$ cat src/rtl/fp_class_pkg.sv
`default_nettype none
// ============================================================================
//  Module   : fp_class_pkg
//  Purpose  : Shared constants for the streaming IEEE-754 classifier.
//             Defines the number of classes, the bit position of each
//             class in the one-hot code, and the counter-select index type.
//  Revision : 1.0  initial release
// ============================================================================
package fp_class_pkg;

    localparam int NCLASS    = 10;

    // One-hot bit positions. Signed classes run from most negative to most
    // positive so the code reads like a number line; NaNs ignore the sign.
    localparam int CLS_NINF  = 0;
    localparam int CLS_NNORM = 1;
    localparam int CLS_NSUB  = 2;
    localparam int CLS_NZERO = 3;
    localparam int CLS_PZERO = 4;
    localparam int CLS_PSUB  = 5;
    localparam int CLS_PNORM = 6;
    localparam int CLS_PINF  = 7;
    localparam int CLS_SNAN  = 8;
    localparam int CLS_QNAN  = 9;

    // Counter read index (covers 0..15; indices >= NCLASS read as zero).
    typedef logic [3:0] cls_idx_t;

endpackage
`default_nettype wire

$ cat src/rtl/fp_class_pipe_if.sv
`default_nettype none
// ============================================================================
//  Module   : fp_class_pipe_if
//  Purpose  : Bundles the operand stream, the classified result stream and
//             the counter access signals of fp_class_pipe.
//  Ports    : in_valid/in_ready/in_f      operand input stream
//             out_valid/out_ready/out_f/out_class  classified output stream
//             cnt_clr/cnt_sel/cnt_value   counter clear and read-back
//  Modports : master - operand source / result sink / status reader
//             slave  - the classifier pipeline
//  Revision : 1.0  initial release
// ============================================================================
interface fp_class_pipe_if #(
    parameter int NEXP = 5,
    parameter int NSIG = 10,
    parameter int CNTW = 16
);
    import fp_class_pkg::*;

    localparam int W = NEXP + NSIG + 1;

    logic              in_valid;
    logic              in_ready;
    logic [W-1:0]      in_f;
    logic              out_valid;
    logic              out_ready;
    logic [W-1:0]      out_f;
    logic [NCLASS-1:0] out_class;
    logic              cnt_clr;
    cls_idx_t          cnt_sel;
    logic [CNTW-1:0]   cnt_value;

    modport master (
        output in_valid, in_f, out_ready, cnt_clr, cnt_sel,
        input  in_ready, out_valid, out_f, out_class, cnt_value
    );

    modport slave (
        input  in_valid, in_f, out_ready, cnt_clr, cnt_sel,
        output in_ready, out_valid, out_f, out_class, cnt_value
    );

endinterface
`default_nettype wire

$ cat src/rtl/fp_class_comb.sv
`default_nettype none
// ============================================================================
//  Module   : fp_class_comb
//  Purpose  : Purely combinational IEEE-754 classifier for any exponent and
//             significand width. Produces a 10-bit one-hot class code.
//  Ports    : f    in   NEXP+NSIG+1  operand {sign, exp, sig}
//             cls  out  NCLASS       one-hot class
//  Revision : 1.0  initial release
// ============================================================================
module fp_class_comb
    import fp_class_pkg::*;
#(
    parameter int NEXP = 5,
    parameter int NSIG = 10
) (
    input  logic [NEXP+NSIG:0] f,
    output logic [NCLASS-1:0]  cls
);

    logic            w_sign;
    logic [NEXP-1:0] w_exp;
    logic [NSIG-1:0] w_sig;
    logic            w_exp_ones;
    logic            w_exp_zero;
    logic            w_sig_zero;
    logic            w_quiet;

    assign w_sign     = f[NEXP+NSIG];
    assign w_exp      = f[NEXP+NSIG-1:NSIG];
    assign w_sig      = f[NSIG-1:0];
    assign w_exp_ones = &w_exp;
    assign w_exp_zero = ~|w_exp;
    assign w_sig_zero = ~|w_sig;
    assign w_quiet    = w_sig[NSIG-1];

    // Priority chain keeps the result one-hot by construction.
    always_comb begin
        cls = '0;
        if (w_exp_ones && !w_sig_zero) begin
            if (w_quiet) cls[CLS_QNAN] = 1'b1;
            else         cls[CLS_SNAN] = 1'b1;
        end else if (w_exp_ones) begin
            cls[w_sign ? CLS_NINF : CLS_PINF] = 1'b1;
        end else if (w_exp_zero && w_sig_zero) begin
            cls[w_sign ? CLS_NZERO : CLS_PZERO] = 1'b1;
        end else if (w_exp_zero) begin
            cls[w_sign ? CLS_NSUB : CLS_PSUB] = 1'b1;
        end else begin
            cls[w_sign ? CLS_NNORM : CLS_PNORM] = 1'b1;
        end
    end

endmodule
`default_nettype wire

$ cat src/rtl/fp_class_pipe.sv
`default_nettype none
// ============================================================================
//  Module   : fp_class_pipe
//  Purpose  : Two-stage valid/ready pipeline that classifies IEEE-754
//             operands into a 10-class one-hot code and keeps a saturating
//             event counter per class with registered read-back.
//  Ports    : clk  in  clock, rising edge
//             rst  in  synchronous active-high reset
//             bus  slave modport of fp_class_pipe_if (streams + counters)
//  Revision : 1.0  initial release
// ============================================================================
module fp_class_pipe
    import fp_class_pkg::*;
#(
    parameter int NEXP = 5,
    parameter int NSIG = 10,
    parameter int CNTW = 16
) (
    input  logic              clk,
    input  logic              rst,
    fp_class_pipe_if.slave    bus
);

    localparam int W = NEXP + NSIG + 1;

    // Pipeline state
    logic                         s1_valid_q, s1_valid_d;
    logic [W-1:0]                 s1_f_q,     s1_f_d;
    logic                         s2_valid_q, s2_valid_d;
    logic [W-1:0]                 s2_f_q,     s2_f_d;
    logic [NCLASS-1:0]            s2_class_q, s2_class_d;

    // Counters and read-back
    logic [NCLASS-1:0][CNTW-1:0]  cnt_q, cnt_d;
    logic [CNTW-1:0]              cnt_value_q, cnt_value_d;

    logic                         w_s2_adv;
    logic                         w_in_ready;
    logic                         w_in_hs;
    logic                         w_out_hs;
    logic [NCLASS-1:0]            w_s1_class;

    // Classification sits between S1 and S2 so the S2 register captures it.
    fp_class_comb #(
        .NEXP (NEXP),
        .NSIG (NSIG)
    ) u_comb (
        .f   (s1_f_q),
        .cls (w_s1_class)
    );

    assign w_s2_adv   = ~s2_valid_q | bus.out_ready;
    assign w_in_ready = ~s1_valid_q | w_s2_adv;
    assign w_in_hs    = bus.in_valid & w_in_ready;
    assign w_out_hs   = s2_valid_q & bus.out_ready;

    always_comb begin
        s1_valid_d = s1_valid_q;
        s1_f_d     = s1_f_q;
        s2_valid_d = s2_valid_q;
        s2_f_d     = s2_f_q;
        s2_class_d = s2_class_q;

        // S2 takes whatever S1 holds whenever it may advance; when S1 is
        // empty this simply retires the word just handed off downstream.
        if (w_s2_adv) begin
            s2_valid_d = s1_valid_q;
            if (s1_valid_q) begin
                s2_f_d     = s1_f_q;
                s2_class_d = w_s1_class;
            end
        end

        // A new accept refills S1; otherwise S1 empties if it moved on.
        if (w_in_hs) begin
            s1_valid_d = 1'b1;
            s1_f_d     = bus.in_f;
        end else if (s1_valid_q && w_s2_adv) begin
            s1_valid_d = 1'b0;
        end
    end

    // Clear has priority over a coincident count event.
    for (genvar i = 0; i < NCLASS; i++) begin : g_cnt
        logic w_sat;
        assign w_sat = (cnt_q[i] == {CNTW{1'b1}});
        always_comb begin
            cnt_d[i] = cnt_q[i];
            if (bus.cnt_clr) begin
                cnt_d[i] = '0;
            end else if (w_out_hs && s2_class_q[i] && !w_sat) begin
                cnt_d[i] = cnt_q[i] + CNTW'(1);
            end
        end
    end

    // Read mux uses the pre-update counter value; out-of-range reads zero.
    always_comb begin
        cnt_value_d = '0;
        for (int i = 0; i < NCLASS; i++) begin
            if (bus.cnt_sel == cls_idx_t'(i)) begin
                cnt_value_d = cnt_q[i];
            end
        end
    end

    always_ff @(posedge clk) begin
        if (rst) begin
            s1_valid_q  <= 1'b0;
            s1_f_q      <= '0;
            s2_valid_q  <= 1'b0;
            s2_f_q      <= '0;
            s2_class_q  <= '0;
            cnt_q       <= '0;
            cnt_value_q <= '0;
        end else begin
            s1_valid_q  <= s1_valid_d;
            s1_f_q      <= s1_f_d;
            s2_valid_q  <= s2_valid_d;
            s2_f_q      <= s2_f_d;
            s2_class_q  <= s2_class_d;
            cnt_q       <= cnt_d;
            cnt_value_q <= cnt_value_d;
        end
    end

    assign bus.in_ready  = w_in_ready;
    assign bus.out_valid = s2_valid_q;
    assign bus.out_f     = s2_f_q;
    assign bus.out_class = s2_class_q;
    assign bus.cnt_value = cnt_value_q;

endmodule
`default_nettype wire

$ cat src/flat_wrapper.sv
// flat-port wrapper written by rule: the top's interface ports become plain ports
module fp_class_pipe_flat import fp_class_pkg::*;
#(
    parameter int NEXP = 5,
    parameter int NSIG = 10,
    parameter int CNTW = 16
)
  (clk, rst, bus_in_valid, bus_in_f, bus_out_ready, bus_cnt_clr, bus_cnt_sel, bus_in_ready, bus_out_valid, bus_out_f, bus_out_class, bus_cnt_value);
  fp_class_pipe_if #(.NEXP(NEXP), .NSIG(NSIG), .CNTW(CNTW)) bus_i ();
  input  logic clk;
  input  logic rst;
  input wire logic [$bits(bus_i.in_valid)-1:0] bus_in_valid;
  input wire logic [$bits(bus_i.in_f)-1:0] bus_in_f;
  input wire logic [$bits(bus_i.out_ready)-1:0] bus_out_ready;
  input wire logic [$bits(bus_i.cnt_clr)-1:0] bus_cnt_clr;
  input wire logic [$bits(bus_i.cnt_sel)-1:0] bus_cnt_sel;
  output wire logic [$bits(bus_i.in_ready)-1:0] bus_in_ready;
  output wire logic [$bits(bus_i.out_valid)-1:0] bus_out_valid;
  output wire logic [$bits(bus_i.out_f)-1:0] bus_out_f;
  output wire logic [$bits(bus_i.out_class)-1:0] bus_out_class;
  output wire logic [$bits(bus_i.cnt_value)-1:0] bus_cnt_value;
  assign bus_i.in_valid = bus_in_valid;
  assign bus_i.in_f = bus_in_f;
  assign bus_i.out_ready = bus_out_ready;
  assign bus_i.cnt_clr = bus_cnt_clr;
  assign bus_i.cnt_sel = bus_cnt_sel;
  assign bus_in_ready = bus_i.in_ready;
  assign bus_out_valid = bus_i.out_valid;
  assign bus_out_f = bus_i.out_f;
  assign bus_out_class = bus_i.out_class;
  assign bus_cnt_value = bus_i.cnt_value;
  fp_class_pipe #(.NEXP(NEXP), .NSIG(NSIG), .CNTW(CNTW)) u_core (.clk(clk), .rst(rst), .bus(bus_i));
endmodule
$ cat config.mk
export PLATFORM = ihp-sg13g2
export DESIGN_NAME = fp_class_pipe_flat
export DESIGN_NICKNAME = d
export VERILOG_FILES = /design/src/rtl/fp_class_pkg.sv /design/src/rtl/fp_class_pipe_if.sv /design/src/rtl/fp_class_comb.sv /design/src/rtl/fp_class_pipe.sv /design/src/flat_wrapper.sv
export SDC_FILE = /design/constraint.sdc
export NUM_CORES = 1
export LEC_CHECK = 0
export ABC_AREA = 1
export BUFFER_PORTS_ARGS = -buffer_cell sg13g2_buf_2
export CORE_MARGIN = 22
export CORE_UTILIZATION = 55
export CTS_CLUSTER_SIZE = 6
export DETAILED_ROUTE_END_ITERATION = 10
export GPL_ROUTABILITY_DRIVEN = 1
export PLACE_DENSITY = 0.73
export SYNTH_ARGS = -nofsm -noshare
export SYNTH_HDL_FRONTEND = slang
export SYNTH_SLANG_ARGS = --single-unit
export TNS_END_PERCENT = 1
$ cat constraint.sdc
create_clock -name clk -period 4.3 [get_ports clk]
set_clock_uncertainty 0.1 [all_clocks]
set_input_delay 0.43 -clock clk [delete_from_list [all_inputs] [get_ports clk]]
set_output_delay 0.43 -clock clk [all_outputs]
set_load 0.01 [all_outputs]
$ cat ihp-sg13g2_excerpts/config.mk
# Some lines of ihp-sg13g2/config.mk
# The design's config.mk overrides what is set with ?=.
export DONT_USE_CELLS += \
sg13g2_lgcp_1 \
sg13g2_sighold \
sg13g2_slgcp_1 \
sg13g2_dfrbp_2
export MIN_ROUTING_LAYER    ?= Metal2
export MAX_ROUTING_LAYER    ?= Metal5
$ cat ihp-sg13g2_excerpts/tech.lef
# Some lines of ihp-sg13g2/lef/sg13g2_tech.lef
LAYER Metal2
  TYPE ROUTING ;
  DIRECTION VERTICAL ;
  PITCH 0.48 ;
  WIDTH 0.20 ;
END Metal2
LAYER Metal3
  TYPE ROUTING ;
  DIRECTION HORIZONTAL ;
  PITCH 0.42 ;
  WIDTH 0.20 ;
END Metal3
LAYER Metal4
  TYPE ROUTING ;
  DIRECTION VERTICAL ;
  PITCH 0.48 ;
  WIDTH 0.20 ;
END Metal4
LAYER Metal5
  TYPE ROUTING ;
  DIRECTION HORIZONTAL ;
  PITCH 0.42 ;
  WIDTH 0.20 ;
END Metal5
# Some lines of ihp-sg13g2/lef/sg13g2_stdcell.lef
SITE CoreSite
  CLASS CORE ;
  SIZE 0.48 BY 3.78 ;
END CoreSite
$ cat ihp-sg13g2_excerpts/setRC.tcl
# Some lines of ihp-sg13g2/setRC.tcl
# kohm/um and pF/um, for estimates until the routed wires are extracted.
set_layer_rc -layer Metal2 -resistance 2.53519E-03 -capacitance 1.69121E-04
set_layer_rc -layer Metal3 -resistance 1.54329E-03 -capacitance 1.82832E-04
set_layer_rc -layer Metal4 -resistance 6.31424E-04 -capacitance 1.66454E-04
set_layer_rc -layer Metal5 -resistance 6.84051E-04 -capacitance 8.57431E-05
set_wire_rc -signal -resistance 2.07259E-03 -capacitance 1.73072E-04
set_wire_rc -clock -resistance 2.48603E-03 -capacitance 1.44812E-04
$ cat ihp-sg13g2_excerpts/cells.lib
/* Parts of the Liberty data used for synthesis and timing (excerpt, values as in the source).
   Cells: for some kinds of gate, the type with the most total area after synthesis (run 1). It also
   covers part of the worst setup path after layout (run 1). Some of that path's arcs have their
   delay table, with only the index points near the path's slews and loads. The other tables are
   samples, cut to their first index points. Other cells, attributes and tables are omitted. */
/* ihp-sg13g2/lib/sg13g2_stdcell_typ_1p20V_25C.lib */
library (sg13g2_stdcell_typ_1p20V_25C) {
  delay_model : table_lookup;
  capacitive_load_unit (1,pf);
  leakage_power_unit : "1pW";
  time_unit : "1ns";
  voltage_unit : "1V";
  nom_temperature : 25;
  nom_voltage : 1.2;
  operating_conditions (sg13g2_stdcell_typ_1p20V_25C) {
    process : 1;
    temperature : 25;
    voltage : 1.2;
  }
  power_lut_template (POWER_7x7ds1) {
    variable_1 : input_transition_time;
    variable_2 : total_output_net_capacitance;
  }
  lu_table_template (TIMING_DELAY_7x7ds1) {
    variable_1 : input_net_transition;
    variable_2 : total_output_net_capacitance;
  }
  power_lut_template (passive_POWER_7x1ds1) {
    variable_1 : input_transition_time;
  }
  cell (sg13g2_dfrbpq_1) {
    area : 48.9888;
    cell_leakage_power : 510.516;
    pin (Q) {
      direction : "output";
      function : "IQ";
      timing () {
        related_pin : "CLK";
        timing_sense : non_unate;
        timing_type : rising_edge;
        cell_rise (TIMING_DELAY_7x7ds1) {
          index_1 ("0.0186, 0.0966");
          index_2 ("0.0234, 0.039, 0.0648");
          values ( \
            "0.221556, 0.264872, 0.336742", \
            "0.259702, 0.303134, 0.374646" \
          );
        }
      }
    }
    pin (CLK) {
      direction : "input";
      capacitance : 0.00276968;
      internal_power () {
        rise_power (passive_POWER_7x1ds1) {
          index_1 ("0.0186, 0.0966");
          values ( \
            "0.0110468, 0.0106605" \
          );
        }
      }
    }
    pin (D) {
      direction : "input";
      capacitance : 0.00141962;
    }
    pin (RESET_B) {
      direction : "input";
      capacitance : 0.00508666;
    }
    ff (IQ,IQN) {
      clear : "RESET_B'";
      clocked_on : "CLK";
      next_state : "D";
    }
  }
  cell (sg13g2_inv_8) {
    area : 18.144;
    pin (Y) {
      direction : "output";
      function : "!(A)";
      timing () {
        related_pin : "A";
        timing_sense : negative_unate;
        timing_type : combinational;
        cell_fall (TIMING_DELAY_7x7ds1) {
          index_1 ("0.0186, 0.0966, 0.174");
          index_2 ("0.001, 0.1872, 0.312");
          values ( \
            "0.0159371, 0.0723144, 0.107146", \
            "0.0310848, 0.117886, 0.155919", \
            "0.0387197, 0.151832, 0.196554" \
          );
        }
      }
    }
    pin (A) {
      direction : "input";
      capacitance : 0.0224507;
    }
  }
  cell (sg13g2_nand2_1) {
    area : 7.2576;
    cell_leakage_power : 81.2456;
    pin (Y) {
      direction : "output";
      function : "!(A*B)";
      internal_power () {
        related_pin : "B";
        rise_power (POWER_7x7ds1) {
          index_1 ("0.0186, 0.0966");
          index_2 ("0.001, 0.0234, 0.039");
          values ( \
            "0.00191815, 0.00206323, 0.00203896", \
            "0.00176814, 0.00192937, 0.00193448" \
          );
        }
      }
    }
    pin (A) {
      direction : "input";
      capacitance : 0.00288593;
    }
    pin (B) {
      direction : "input";
      capacitance : 0.00297812;
    }
  }
  cell (sg13g2_nand2_2) {
    area : 10.8864;
    pin (Y) {
      direction : "output";
      function : "!(A*B)";
      timing () {
        related_pin : "A";
        timing_sense : negative_unate;
        timing_type : combinational;
        cell_rise (TIMING_DELAY_7x7ds1) {
          index_1 ("0.174, 0.3294");
          index_2 ("0.001, 0.0468, 0.078");
          values ( \
            "0.0479238, 0.162963, 0.213153", \
            "0.0586559, 0.215349, 0.278572" \
          );
        }
      }
    }
    pin (A) {
      direction : "input";
      capacitance : 0.00559162;
    }
    pin (B) {
      direction : "input";
      capacitance : 0.00571313;
    }
  }
  cell (sg13g2_nor2_1) {
    area : 7.2576;
    cell_leakage_power : 82.9235;
    pin (Y) {
      direction : "output";
      function : "!(A+B)";
    }
    pin (A) {
      direction : "input";
      capacitance : 0.00304068;
    }
    pin (B) {
      direction : "input";
      capacitance : 0.00291906;
    }
  }
  cell (sg13g2_nor3_2) {
    area : 16.3296;
    pin (Y) {
      direction : "output";
      function : "!(A+B+C)";
      timing () {
        related_pin : "C";
        timing_sense : negative_unate;
        timing_type : combinational;
        cell_rise (TIMING_DELAY_7x7ds1) {
          index_1 ("0.0186, 0.0966, 0.174, 0.3294");
          index_2 ("0.001, 0.0468");
          values ( \
            "0.0462979, 0.253526", \
            "0.0695274, 0.282839", \
            "0.0837911, 0.313448", \
            "0.103388, 0.372808" \
          );
        }
      }
    }
    pin (A) {
      direction : "input";
      capacitance : 0.00575969;
    }
    pin (B) {
      direction : "input";
      capacitance : 0.0057518;
    }
    pin (C) {
      direction : "input";
      capacitance : 0.00557185;
    }
  }
}
# Cells and area after synthesis (run 1), for the excerpt's cell types
synth_cells_by_type:
  columns: ["cell_type", "count", "area_um2"]
  rows:
  - ["dfrbpq_1", 220, 10777.5]
  - ["nand2_1", 217, 1574.9]
  - ["nor2_1", 212, 1538.6]
  - ["nor3_2", 22, 359.3]
  - ["nand2_2", 10, 108.9]
  - ["inv_8", 2, 36.3]
  - ["types not in the excerpt (28)", 807, 7480.1]
  - ["all cells", 1490, 21875.5]

# Cell delays on the worst setup path of the routed design (run 1)
# With extracted wires. A load is pins plus wire; the timer also models wire resistance, so a delay can differ from the table's value at that load.
layout_path_start:
  path_type: "flip-flop to flip-flop"
  launch_clock_arrival_ns: 0.3043
layout_arcs:
  columns: ["cell_type", "arc", "edges", "wire_delay_in_ns", "input_slew_ns", "output_load_pF", "cell_delay_ns"]
  rows:
  - ["dfrbpq_1", "CLK -> Q", "rise -> rise", 0.0000, 0.0243, 0.0277, 0.2360]
  - ["nand2_2", "A -> Y", "rise -> fall", 0.0005, 0.1181, 0.0170, 0.0965]
  - ["nor3_2", "C -> Y", "fall -> rise", 0.0002, 0.0752, 0.0189, 0.1457]
  - ["nand4_1", "A -> Y", "rise -> fall", 0.0002, 0.1527, 0.0170, 0.2376]
  - ["nor3_2", "C -> Y", "fall -> rise", 0.0001, 0.2252, 0.0192, 0.1866]
  - ["nand4_1", "A -> Y", "rise -> fall", 0.0001, 0.1733, 0.0171, 0.2458]
  - ["nor3_2", "C -> Y", "fall -> rise", 0.0002, 0.2287, 0.0204, 0.1935]
  - ["nand3_1", "A -> Y", "rise -> fall", 0.0001, 0.1805, 0.0283, 0.2848]
  - ["nand2_2", "A -> Y", "fall -> rise", 0.0004, 0.2598, 0.0513, 0.1997]
  - ["inv_8", "A -> Y", "rise -> fall", 0.0006, 0.1551, 0.0366, 0.0570]
  - ["buf_1", "A -> X", "fall -> fall", 0.0005, 0.0401, 0.0382, 0.1502]
  - ["nor2_2", "B -> Y", "fall -> rise", 0.0004, 0.1234, 0.0045, 0.0691]
  - ["nor2_1", "A -> Y", "rise -> fall", 0.0000, 0.0545, 0.0051, 0.0484]
layout_capture:
  arrival_ns: 2.4586
  required_ns: 4.3889
  setup_slack_ns: 1.9303

==> metrics.md, run 1 <==
| Metric | Value |
|---|---|
| Status | `completed` |
| Avg Cell Area, Syn | `14.68 µm²` |
| Count of pins over their slew limit | `0` |
| Vias per cell | `roughly 5.8` |
| Hold WS | `0.1816 ns` |
| TAP cells | `0` |
| Post-synth cell types | `34` |
| Global-route wire length before repair | `between 70,000 and 80,000 µm` |
| Crit-path slowest cell | `nand3_1` |
| Die footprint | `approximately 0.059 mm²` |
| Final Cell Area | `about 0.026 mm²` |
| Hold buffers post-CTS | `0` |
| TritonCTS Sinks | `220` |
| Crit path cell chain | `nand2_2, nor3_2, nand4_1, nor3_2, nand4_1, nor3_2, nand3_1, nand2_2, inv_8, buf_1, nor2_2, nor2_1` |
| Grt ovf | `0` |
| First drt pass iteration count | `5` |
| Via Count | `~11,000` |
| Worst vdd ir | `about 5.3 mV` |
| Row Count | `52` |
| Slew HR | `0.8229` |
| Synth area leader | `dfrbpq_1` |
| CP arrival | `between 2 and 2.5 ns` |
| CP Launch Type | `register` |
| Final TNS setup | `0 ns` |
| Post-route DRC violation count | `0` |
| Placeable Area | `a little under 0.04 mm²` |
| Hold crit path type | `register to register` |
| Yosys warns | `1` |
| LEAKAGE | `around 950 nW` |
| Chip Width | `243.4 µm` |
| Tot Pwr | `approximately 5 mW` |
| Number of max-fanout violations in the final report | `0` |
| Post-CTS Setup Bufs | `0` |
| CTS H-tree depth | `3` |
| Vias in the first global route | `approximately 11,000` |
| Clk Latency, worst-skew pair | `0.30 ns` |
| Starting density of the core | `0.5587` |
| Antenna cells | `0` |
| Finished Layout Cells | `around 1,800` |
| Critical path's largest stage delay | `around 0.28 ns` |
| Cell Pwr Density | `roughly 200 mW/mm²` |
| Synth top cells by count | `dfrbpq_1 (220), nand2_1 (217), nor2_1 (212)` |
| Clk slew on worst S/H paths | `0.02 ns` |
| Final ANT Viol Nets | `0` |
| Worst slack, placed | `1.969 ns` |
| Most used cell, CP | `nor3_2` |
| Most common cell in the synthesized netlist | `dfrbpq_1` |
| Starting DRT DRC Count | `roughly 750` |
| Setup Viol. Count Final | `0` |
| Post-synth top area share | `0.4927` |
| RePlAce Congestion | `0.5455` |
| F_max | `~0.42 GHz` |
| Root Buffer | `buf_8` |
| Post-DP Area | `roughly 0.024 mm²` |
| Layout Utilization | `0.6643` |
| Mean routed wirelength per cell | `between 20 and 30 µm` |
| Worst-Margin Slew | `0.4439 ns` |
| Synthesis-stage register bit count | `220` |
| Crit Path Category | `register to register` |
| Worst path bufs/invs | `2` |
| Inst Count DP | `about 1,800` |
| Register area share after synthesis | `0.4927` |
| Period Utilization, post-route | `0.5511` |
| TritonCTS Buffers | `46` |
| Gates resized, CTS repair | `0` |
| Final worst slack | `around 1.9 ns` |
| Most used DFF post-synth | `dfrbpq_1` |
| CP endpoint kind | `register` |
| WL final | `between 40,000 and 50,000 µm` |
| Share of cells above drive strength 1 | `0.09885` |
| Port Buffers | `68` |
| Critical path's top delay family | `simple AND/OR/NAND/NOR gates` |
| Fillcell total | `1,946` |
| Final net count | `approximately 1,900` |
| Unrepaired setup endpoints after global routing | `false` |
| Largest net degree at the start of global routing | `9` |
| All-layer global routing usage | `0.1046` |
| Max-cap violation count | `0` |
| Post-Synthesis Cells | `approximately 1,500` |
| CTS tree | `done` |
| Dpl hpwl | `~37,000 µm` |
| Area Overhead vs Synth | `18.90%` |
| Crit Path Max Fanout | `7` |
| Die Ht | `243.4 µm` |
| Req. time, crit path | `4.39 ns` |
| Top Ports | `between 60 and 70` |
| Fin. Hold Viols | `0` |
| Antenna violations before repair | `0` |
| Crit path time final | `approximately 2.4 ns` |
| Cell area after synthesis | `~0.022 mm²` |
| Maximum root-to-sink buffer count | `3` |
| Largest cells by area after synthesis | `dfrbpq_1 (49%), nand2_1 (7.2%), nor2_1 (7.0%), a21oi_1 (5.3%), nand3_1 (4.4%)` |
## placed cells by master (no fill, tap or decap), types with 2 or more instances in the layout
| cell | n |
|---|---|
| nand2_2 | 10 |
| nor3_1 | 51 |
| dfrbpq_1 | 220 |
| a221oi_1 | 29 |
| xnor2_1 | 55 |
| buf_2 | 68 |
| nand3_1 | 106 |
| a21oi_2 | 2 |
| o21ai_1 | 65 |
| nor2_1 | 212 |
| nand4_1 | 20 |
| and3_1 | 12 |
| inv_8 | 2 |
| buf_16 | 40 |
| a21oi_1 | 128 |
| nor3_2 | 22 |
| and4_1 | 3 |
| nor2_2 | 20 |
| buf_8 | 9 |
| nor4_1 | 12 |
| tiehi | 220 |
| nand2b_1 | 14 |
| and2_1 | 11 |
| nor2b_1 | 30 |
| inv_1 | 145 |
| buf_1 | 76 |
| a22oi_1 | 18 |
| inv_4 | 2 |
| inv_2 | 5 |
| xor2_1 | 4 |
| nand2_1 | 217 |
## final cells by class
type,instances,area (µm²),share of cell area
Tie cell,220,1597,0.06138
Sequential cell,220,10780,0.4143
Clock buffer,49,2027,0.07792
Timing Repair Buffer,144,1168,0.04492
Inverter,153,876.4,0.03369
Clock inverter,1,7.258,0.0002790
Multi-Input combinational cell,1044,9558,0.3675
## cells by family (layout without fill, tap and decap cells)
family                    count (synthesis)  after routing  share of synthesized area
and+or+nand+nor                         742            742                     0.2876
AOI/OAI and AO/OA                       243            243                     0.1101
buffers and inverters                   225            347                    0.07009
DFF                                     220            220                     0.4927
xor gates and xnor gates                 59             59                    0.03915
other                                     1            220                  0.0003318
## sequential cells by signal, summed over array words and instances (netlist names)
signal                flops
u_core.bus.out_class     10
u_core.bus.out_valid      1
u_core.cnt_q            160
u_core.s1_valid_q         1
u_core.bus.out_f         16
u_core.s1_f_q            16
u_core.bus.cnt_value     16
## worst paths after layout
check | slack [ns] | end | startpoint | cells past startpoint
hold reg to reg | 0.18 | u_core.cnt_q[49] | u_core.cnt_q[49] | 2
setup reg to reg | 1.93 | u_core.cnt_q[116] | u_core.cnt_q[112] | 12
setup / recovery | 1.93 | u_core.cnt_q[116] | u_core.cnt_q[112] | 12
hold / removal | 0.18 | u_core.cnt_q[49] | u_core.cnt_q[49] | 2
## power breakdown
group	switching (mW)	total (mW)	internal (mW)
sequential	0.00866	2.81	2.80
clock	0.670	2.17	1.50
combinational	0.0935	0.129	0.0352
total	0.772	5.11	4.33
## metal layers
metal / vias to the layer above / global-route usage / wire length [µm]
Metal2: 4726 / 0.2587 / 22680
Metal4: 14 / 0.005446 / 3026
Metal3: 396 / 0.1652 / 20600
Metal1: 5557 / - / -
Metal5: - / 0 / 133
## worst reg2reg max path, stage delays in order (launching register included)
cell and delay [ns]:
dfrbpq_1 0.24, nand2_2 0.10, nor3_2 0.15, nand4_1 0.24, nor3_2 0.19, nand4_1 0.25, nor3_2 0.19, nand3_1 0.28
nand2_2 0.20, inv_8 0.06, buf_1 0.15, nor2_2 0.07, nor2_1 0.05
Note: power is estimated with default switching activity, not from simulation.
==> inputs of run 2 (changes only) <==
==> constraint.sdc (replaced) <==
create_clock -name clk -period 2.4 [get_ports clk]
set_clock_uncertainty 0.1 [all_clocks]
set_input_delay 0.24 -clock clk [delete_from_list [all_inputs] [get_ports clk]]
set_output_delay 0.24 -clock clk [all_outputs]
set_load 0.01 [all_outputs]
==> run 2 against run 1 <==
Against the previous run:
- clock-buffer cell count unchanged
- sequential share of layout area down 0.19 points
- clock power up 80%
- sequential power up 79%
- sequential cell count unchanged
- design area up 0.45%
- non-clock buffer count up 15
- fmax up 7.4%
- die area unchanged
- register-to-register slack worse by 1.7 ns
==> metrics.md, run 2 (synthesis results as in run 1) <==
| Metric | Value |
|---|---|
| Cell Pwr Density | `350.7 mW/mm² (+79%)` |
| Max-cap violation count | `0 (unchanged)` |
| Area Overhead vs Synth | `19.44%` |
| Seq pwr share | `0.549 (about the same)` |
| Starting density of the core | `0.5587 (unchanged)` |
| Placeable Area | `0.03915 mm² (unchanged)` |
| Combinational share of power | `0.025 (about the same)` |
| Final ANT Viol Nets | `0 (unchanged)` |
| Worst vdd ir | `9.831 mV (+86%)` |
| Commonest non-fill, non-tap cells in the layout | `dfrbpq_1 (220), tiehi (220), nand2_1 (217)` |
| Worst r2r src | `u_core.cnt_q[113]` |
| Vias per cell | `5.804 (-0.62%)` |
| TritonCTS Buffers | `46 (unchanged)` |
| Grt ovf | `0 (unchanged)` |
| Die footprint | `0.05926 mm² (unchanged)` |
| Final worst slack | `0.1946 ns (-1.736 ns)` |
| Metal3 wire length | `20,660 µm (+0.31%)` |
| All-layer global routing usage | `0.1036 (-0.0009829)` |
| Critical path endpoint | `u_core.cnt_q[121]` |
| Top Ports | `69 (unchanged)` |
| Req. time, crit path | `2.48 ns (-1.91 ns)` |
| Via Count | `10,720 (+0.25%)` |
| Hold crit path type | `input port to register` |
| LEAKAGE | `937.3 nW (-1.4%)` |
| Hold WS | `0.04884 ns (-0.1328 ns)` |
| Worst path bufs/invs | `2 (unchanged)` |
| Dpl hpwl | `36,960 µm (-0.95%)` |
| R2R Path End | `u_core.cnt_q[121]` |
| Metal2 wire length | `23,050 µm (+1.6%)` |
| RePlAce Congestion | `0.5376 (-1.4%)` |
| Die Ht | `243.4 µm (unchanged)` |
| TAP cells | `0 (unchanged)` |
| Crit-path slowest cell | `nand4_1` |
| Number of max-fanout violations in the final report | `0 (unchanged)` |
| Share of cells above drive strength 1 | `0.09913 (+0.0002802)` |
| Critical path's largest stage delay | `0.24 ns (-0.04 ns)` |
| Cell internal pwr | `7.767 mW (+79%)` |
| Critical path's top delay family | `simple AND/OR/NAND/NOR gates` |
| Post-route DRC violation count | `0 (unchanged)` |
| Worst slack, placed | `0.2456 ns (-1.723 ns)` |
| Unrepaired setup endpoints after global routing | `true` |
| CP endpoint kind | `register` |
| Port Buffers | `68 (unchanged)` |
| Clk Latency, worst-skew pair | `0.31 ns (about the same)` |
| WL final | `46,210 µm (-0.49%)` |
| Fin. Hold Viols | `0 (unchanged)` |
| Vias in the first global route | `10,550 (-0.21%)` |
| WP depth | `12 (unchanged)` |
| Clk slew on worst S/H paths | `0.02 ns (about the same)` |
| TritonCTS Sinks | `220 (unchanged)` |
| Status | `completed` |
| Layout Utilization | `0.6673 (+0.003012)` |
| Maximum root-to-sink buffer count | `3 (unchanged)` |
| Reg-to-reg setup timing slack | `0.19 ns (-1.74 ns)` |
| CP Launch Type | `register` |
| Slew HR | `0.8564 (+0.03345)` |
| Largest net degree at the start of global routing | `9 (unchanged)` |
| Post-DP Area | `0.02407 mm² (+0.39%)` |
| Worst-Margin Slew | `0.3601 ns (-0.08387 ns)` |
| Starting DRT DRC Count | `702 (-6.5%)` |
| Root Buffer | `buf_8` |
| Clock Power Share | `0.425 (about the same)` |
| F_max | `0.4534 GHz (+7.4%)` |
| CTS tree | `done` |
| Crit path time final | `2.205 ns (-0.1643 ns)` |
| Net Sw Frac | `0.1524 (+0.001180)` |
| Row Count | `52 (unchanged)` |
| Mean routed wirelength per cell | `25.02 µm (-1.3%)` |
| Psw | `1.397 mW (+81%)` |
| First drt pass iteration count | `6 (+1)` |
| Global-route wire length before repair | `70,880 µm (-0.90%)` |
| Period Utilization, post-route | `0.9189 (+0.3678)` |
| Max FFs per register | `160 (unchanged)` |
| Worst reg2reg path depth | `12 (unchanged)` |
| CP arrival | `2.28 ns (-0.18 ns)` |
| Most used cell, CP | `nor3_2` |
| Finished Layout Cells | `1,847 (+0.87%)` |
| Crit Path Max Fanout | `8 (+1)` |
| Final Cell Area | `0.02613 mm² (+0.45%)` |
| Count of pins over their slew limit | `0 (unchanged)` |
| Setup crit start | `u_core.cnt_q[113]` |
| Crit Path Category | `register to register` |
| Chip Width | `243.4 µm (unchanged)` |
| Antenna violations before repair | `0 (unchanged)` |
| Tot Pwr | `9.164 mW (+79%)` |
| Crit path cell chain | `nand2_2, nor3_2, nand4_1, nor3_2, nand4_1, nor3_2, nand3_1, buf_1, buf_1, nand3_1, nand2_1, nor2_1` |
| Final TNS setup | `0 ns (unchanged)` |
| Reg with most FFs | `u_core.cnt_q` |
| Setup Viol. Count Final | `0 (unchanged)` |
| Inst Count DP | `1,794 (+0.73%)` |
| Metal4 wire length | `2184 µm (-28%)` |
| Final net count | `1,869 (+0.81%)` |
| CTS H-tree depth | `3 (unchanged)` |
==> run 2: cell types whose count changed in the layout (fill, tap and decap cells not counted) <==
cell | before | now
buf_2 | 68 | 70
buf_1 | 76 | 89
antennanp | 0 | 1
==> run 2: worst min-delay path by stage <==
stage	endpoint	startpoint	depth (start not counted)	slack, ns
finish	u_core.s1_f_q[3]	bus_in_f[3]	3	0.05
detailed placement	u_core.cnt_q[49]	u_core.cnt_q[49]	2	0.18
global placement	u_core.cnt_q[49]	u_core.cnt_q[49]	2	0.18
floorplan	u_core.cnt_q[49]	u_core.cnt_q[49]	2	0.16
global route	u_core.s1_f_q[2]	bus_in_f[2]	3	0.01
CTS	u_core.s1_f_q[3]	bus_in_f[3]	3	0.02
==> run 2: routing by layer <==
layer | track usage | up-vias | share of wire
Metal3 | 0.1687 | 319 | 0.45
Metal5 | 0.001293 | - | 0.0067
Metal2 | 0.2499 | 4787 | 0.50
Metal1 | - | 5593 | -
Metal4 | 0.003656 | 21 | 0.047
==> run 2: worst register-to-register path: cells and delay by family (launching register included) <==
| kind | cells | stage delay (ns) |
|---|---|---|
| buffers and inverters | 2 | 0.32 |
| flip-flops | 1 | 0.22 |
| AND/OR/NAND/NOR | 10 | 1.44 |
==> run 2: area by class of cell <==
class / count / area [µm²]
Timing Repair Buffer: 159 / 1281
Fill cell: 1975 / 13030
Clock buffer: 49 / 2027
Multi-Input combinational cell: 1044 / 9558
Sequential cell: 220 / 10780
Antenna cell: 1 / 5.443
Inverter: 153 / 876.4
Clock inverter: 1 / 7.258
Tie cell: 220 / 1597
==> run 2: repair_timing <==
item | 4_1_cts | 5_1_grt
hold buffers | 0 | 0
resized for setup | 0 | 1
setup buffers | 0 | 2
endpoints found under the setup margin | 0 | 11
==> run 2: power groups by stage <==
stage,sequential [mW],clock (mW),combinational [mW]
detailed placement,5.07,0,0.225
floorplan,5.07,0,0.143
CTS,5.03,3.91,0.227
global route,5.04,4.06,0.264
global placement,5.07,0,0.223
finish,5.03,3.90,0.233
==> inputs of run 3 (changes only) <==
--- a/config.mk
+++ b/config.mk
@@ -7,12 +7,14 @@
 export LEC_CHECK = 0
 export ABC_AREA = 1
 export BUFFER_PORTS_ARGS = -buffer_cell sg13g2_buf_2
+export CELL_PAD_IN_SITES_DETAIL_PLACEMENT = 0
+export CELL_PAD_IN_SITES_GLOBAL_PLACEMENT = 1
 export CORE_MARGIN = 22
-export CORE_UTILIZATION = 55
+export CORE_UTILIZATION = 48
 export CTS_CLUSTER_SIZE = 6
 export DETAILED_ROUTE_END_ITERATION = 10
 export GPL_ROUTABILITY_DRIVEN = 1
-export PLACE_DENSITY = 0.73
+export PLACE_DENSITY = 0.8
 export SYNTH_ARGS = -nofsm -noshare
 export SYNTH_HDL_FRONTEND = slang
 export SYNTH_SLANG_ARGS = --single-unit
==> run 3 against run 2 <==
Against the previous run:
- cell count up 0.11%
- highest routed layer unchanged
- worst hold slack got worse by 0.0069 ns
- clock power barely moved
- sequential power about the same
- critical path depth stayed put
- largest power group unchanged
- critical endpoint unchanged
- die area rose by 12%
==> metrics.md, run 3 (synthesis results as in run 1) <==
| Metric | Value |
|---|---|
| Vias in the first global route | `10,550 (+0.028%)` |
| Share of cells above drive strength 1 | `0.09951 (+0.0003800)` |
| F_max | `0.4541 GHz (+0.14%)` |
| Fillcell total | `2,552 (+29%)` |
| Final ANT Viol Nets | `0 (unchanged)` |
| Root Buffer | `buf_8` |
| CP arrival | `2.29 ns (about the same)` |
| Grt ovf | `0 (unchanged)` |
| Unrepaired setup endpoints after global routing | `true` |
| TAP cells | `0 (unchanged)` |
| Hold crit path type | `input port to register` |
| Cell Pwr Density | `351.5 mW/mm² (+0.22%)` |
| Starting DRT DRC Count | `461 (-34%)` |
| Count of pins over their slew limit | `0 (unchanged)` |
| Final Cell Area | `0.02615 mm² (about the same)` |
| Worst slack, placed | `0.2150 ns (-0.03057 ns)` |
| CTS H-tree depth | `3 (unchanged)` |
| Mean routed wirelength per cell | `25.37 µm (+1.4%)` |
| Number of max-fanout violations in the final report | `0 (unchanged)` |
| Period Utilization, post-route | `0.9176 (-0.001304)` |
| Combinational share of power | `0.025 (about the same)` |
| Via Count | `10,380 (-3.2%)` |
| Vias per cell | `5.613 (-3.3%)` |
| Post-DP Area | `0.02411 mm² (+0.17%)` |
| Max FFs per register | `160 (unchanged)` |
| Commonest non-fill, non-tap cells in the layout | `dfrbpq_1 (220), tiehi (220), nand2_1 (217)` |
| Largest net degree at the start of global routing | `9 (unchanged)` |
| Final worst slack | `0.1977 ns (+0.003130 ns)` |
| Crit Path Max Fanout | `8 (unchanged)` |
| All-layer global routing usage | `0.09397 (-0.009662)` |
| Die Ht | `257.5 µm (+5.8%)` |
| Finished Layout Cells | `1,849 (+0.11%)` |
| Net Sw Frac | `0.1548 (+0.002385)` |
| Clock Power Share | `0.427 (+0.002)` |
| Reg with most FFs | `u_core.cnt_q` |
| TritonCTS Buffers | `46 (unchanged)` |
| Worst vdd ir | `8.072 mV (-18%)` |
| Starting density of the core | `0.4849 (-0.07379)` |
| TritonCTS Sinks | `220 (unchanged)` |
| Port Buffers | `68 (unchanged)` |
| CP Launch Type | `register` |
| Chip Width | `257.5 µm (+5.8%)` |
| Worst-Margin Slew | `0.4650 ns (+0.1050 ns)` |
| Area Overhead vs Synth | `19.55% (about the same)` |
| Crit Path Category | `register to register` |
| Antenna violations before repair | `0 (unchanged)` |
| Gates resized, CTS repair | `0 (unchanged)` |
| First drt pass iteration count | `5 (-1)` |
| Fin. Hold Viols | `0 (unchanged)` |
| Placeable Area | `0.04511 mm² (+15%)` |
| Row Count | `56 (+7.7%)` |
| WL final | `46,920 µm (+1.5%)` |
| Psw | `1.423 mW (+1.9%)` |
| Inst Count DP | `1,798 (+0.22%)` |
| Dpl hpwl | `38,140 µm (+3.2%)` |
| Die footprint | `0.06630 mm² (+12%)` |
| Top Ports | `69 (unchanged)` |
| Req. time, crit path | `2.48 ns (about the same)` |
| CTS tree | `done` |
| Metal2 wire length | `23,470 µm (+1.8%)` |
| Final net count | `1,872 (+0.16%)` |
| Metal3 wire length | `21,710 µm (+5.1%)` |
| RePlAce Congestion | `0.5358 (-0.33%)` |
| Clk slew on worst S/H paths | `0.02 ns (about the same)` |
| Global-route wire length before repair | `71,410 µm (+0.75%)` |
| Metal4 wire length | `1675 µm (-23%)` |
| Tot Pwr | `9.193 mW (+0.31%)` |
| Cell internal pwr | `7.769 mW (about the same)` |
| Clk Latency, worst-skew pair | `0.31 ns (about the same)` |
| Post-route DRC violation count | `0 (unchanged)` |
| LEAKAGE | `1285 nW (+37%)` |
| Maximum root-to-sink buffer count | `3 (unchanged)` |
| Slew HR | `0.8145 (-0.04186)` |
| Status | `completed` |
| Seq pwr share | `0.548 (about the same)` |
| CP endpoint kind | `register` |
| Layout Utilization | `0.5797 (-0.08762)` |
| Setup Viol. Count Final | `0 (unchanged)` |
| Max-cap violation count | `0 (unchanged)` |
| Antenna cells | `0 (-1)` |
| Crit path time final | `2.202 ns (-0.003130 ns)` |
==> run 3: cell types whose count changed in the layout (fill, tap and decap cells not counted) <==
cell | previous run | this run
buf_1 | 89 | 91
antennanp | 1 | 0
buf_4 | 0 | 1
==> run 3: layout make-up <==
| type | instances | area (µm²) | area share |
|---|---|---|---|
| tie cells | 220 | 1597 | 0.06105 |
| clock inverters | 1 | 7.258 | 0.0002775 |
| multi-input cells | 1044 | 9558 | 0.3655 |
| inverters | 153 | 876.4 | 0.03351 |
| clock buffers | 49 | 2027 | 0.07749 |
| flip-flops and latches | 220 | 10780 | 0.4121 |
| repair buffers | 162 | 1310 | 0.05009 |
==> run 3: metrics by stage <==
| step | setup TNS, ns | hold slack, ns |
|---|---|---|
| 3_5_place_dp | 0 | 0.1900 |
| 2_1_floorplan | 0 | 0.1644 |
| 4_1_cts | 0 | 0.01448 |
| 3_3_place_gp | 0 | 0.1827 |
| 5_1_grt | -0.006136 | 0.005455 |
| 6_report | 0 | 0.04194 |
==> run 3: path summary, 6_finish.rpt <==
| kind | from | end | slack, ns | cells after the start |
|---|---|---|---|---|
| worst max-delay path | u_core.cnt_q[112] | u_core.cnt_q[121] | 0.20 | 12 |
| worst min-delay path | bus_in_f[2] | u_core.s1_f_q[2] | 0.04 | 3 |
| worst max register to register | u_core.cnt_q[112] | u_core.cnt_q[121] | 0.20 | 12 |
| worst min register to register | u_core.cnt_q[49] | u_core.cnt_q[49] | 0.20 | 2 |
==> run 3: metal layers <==
layer   global-route usage  up-vias  part of all wire
Metal1                   -     5593                 -
Metal3              0.1570      184              0.46
Metal4            0.003446        6             0.036
Metal5                   0        -            0.0014
Metal2              0.2225     4595              0.50
==> run 3: worst max-delay path: stages (launching register included) <==
cell and delay, ns:
dfrbpq_1 0.23, nand2_2 0.10, nor3_2 0.14, nand4_1 0.24, nor3_2 0.19, nand4_1 0.24, nor3_2 0.17, nand3_1 0.14
buf_1 0.15, buf_1 0.17, nand3_1 0.07, nand2_1 0.06, nor2_1 0.06
==> run 3: repair_timing <==
action | 4_1_cts | 5_1_grt
setup endpoints to repair | 0 | 11
setup buffers | 0 | 1
hold buffers | 0 | 0
==> run 3: power groups by stage <==
stage / Sequential, mW / Clock, mW / Combinational (mW)
after floorplan: 5.07 / 0 / 0.143
after detailed placement: 5.07 / 0 / 0.227
after global placement: 5.07 / 0 / 0.226
after CTS: 5.03 / 3.95 / 0.227
final: 5.03 / 3.93 / 0.232
after global routing: 5.04 / 4.09 / 0.266
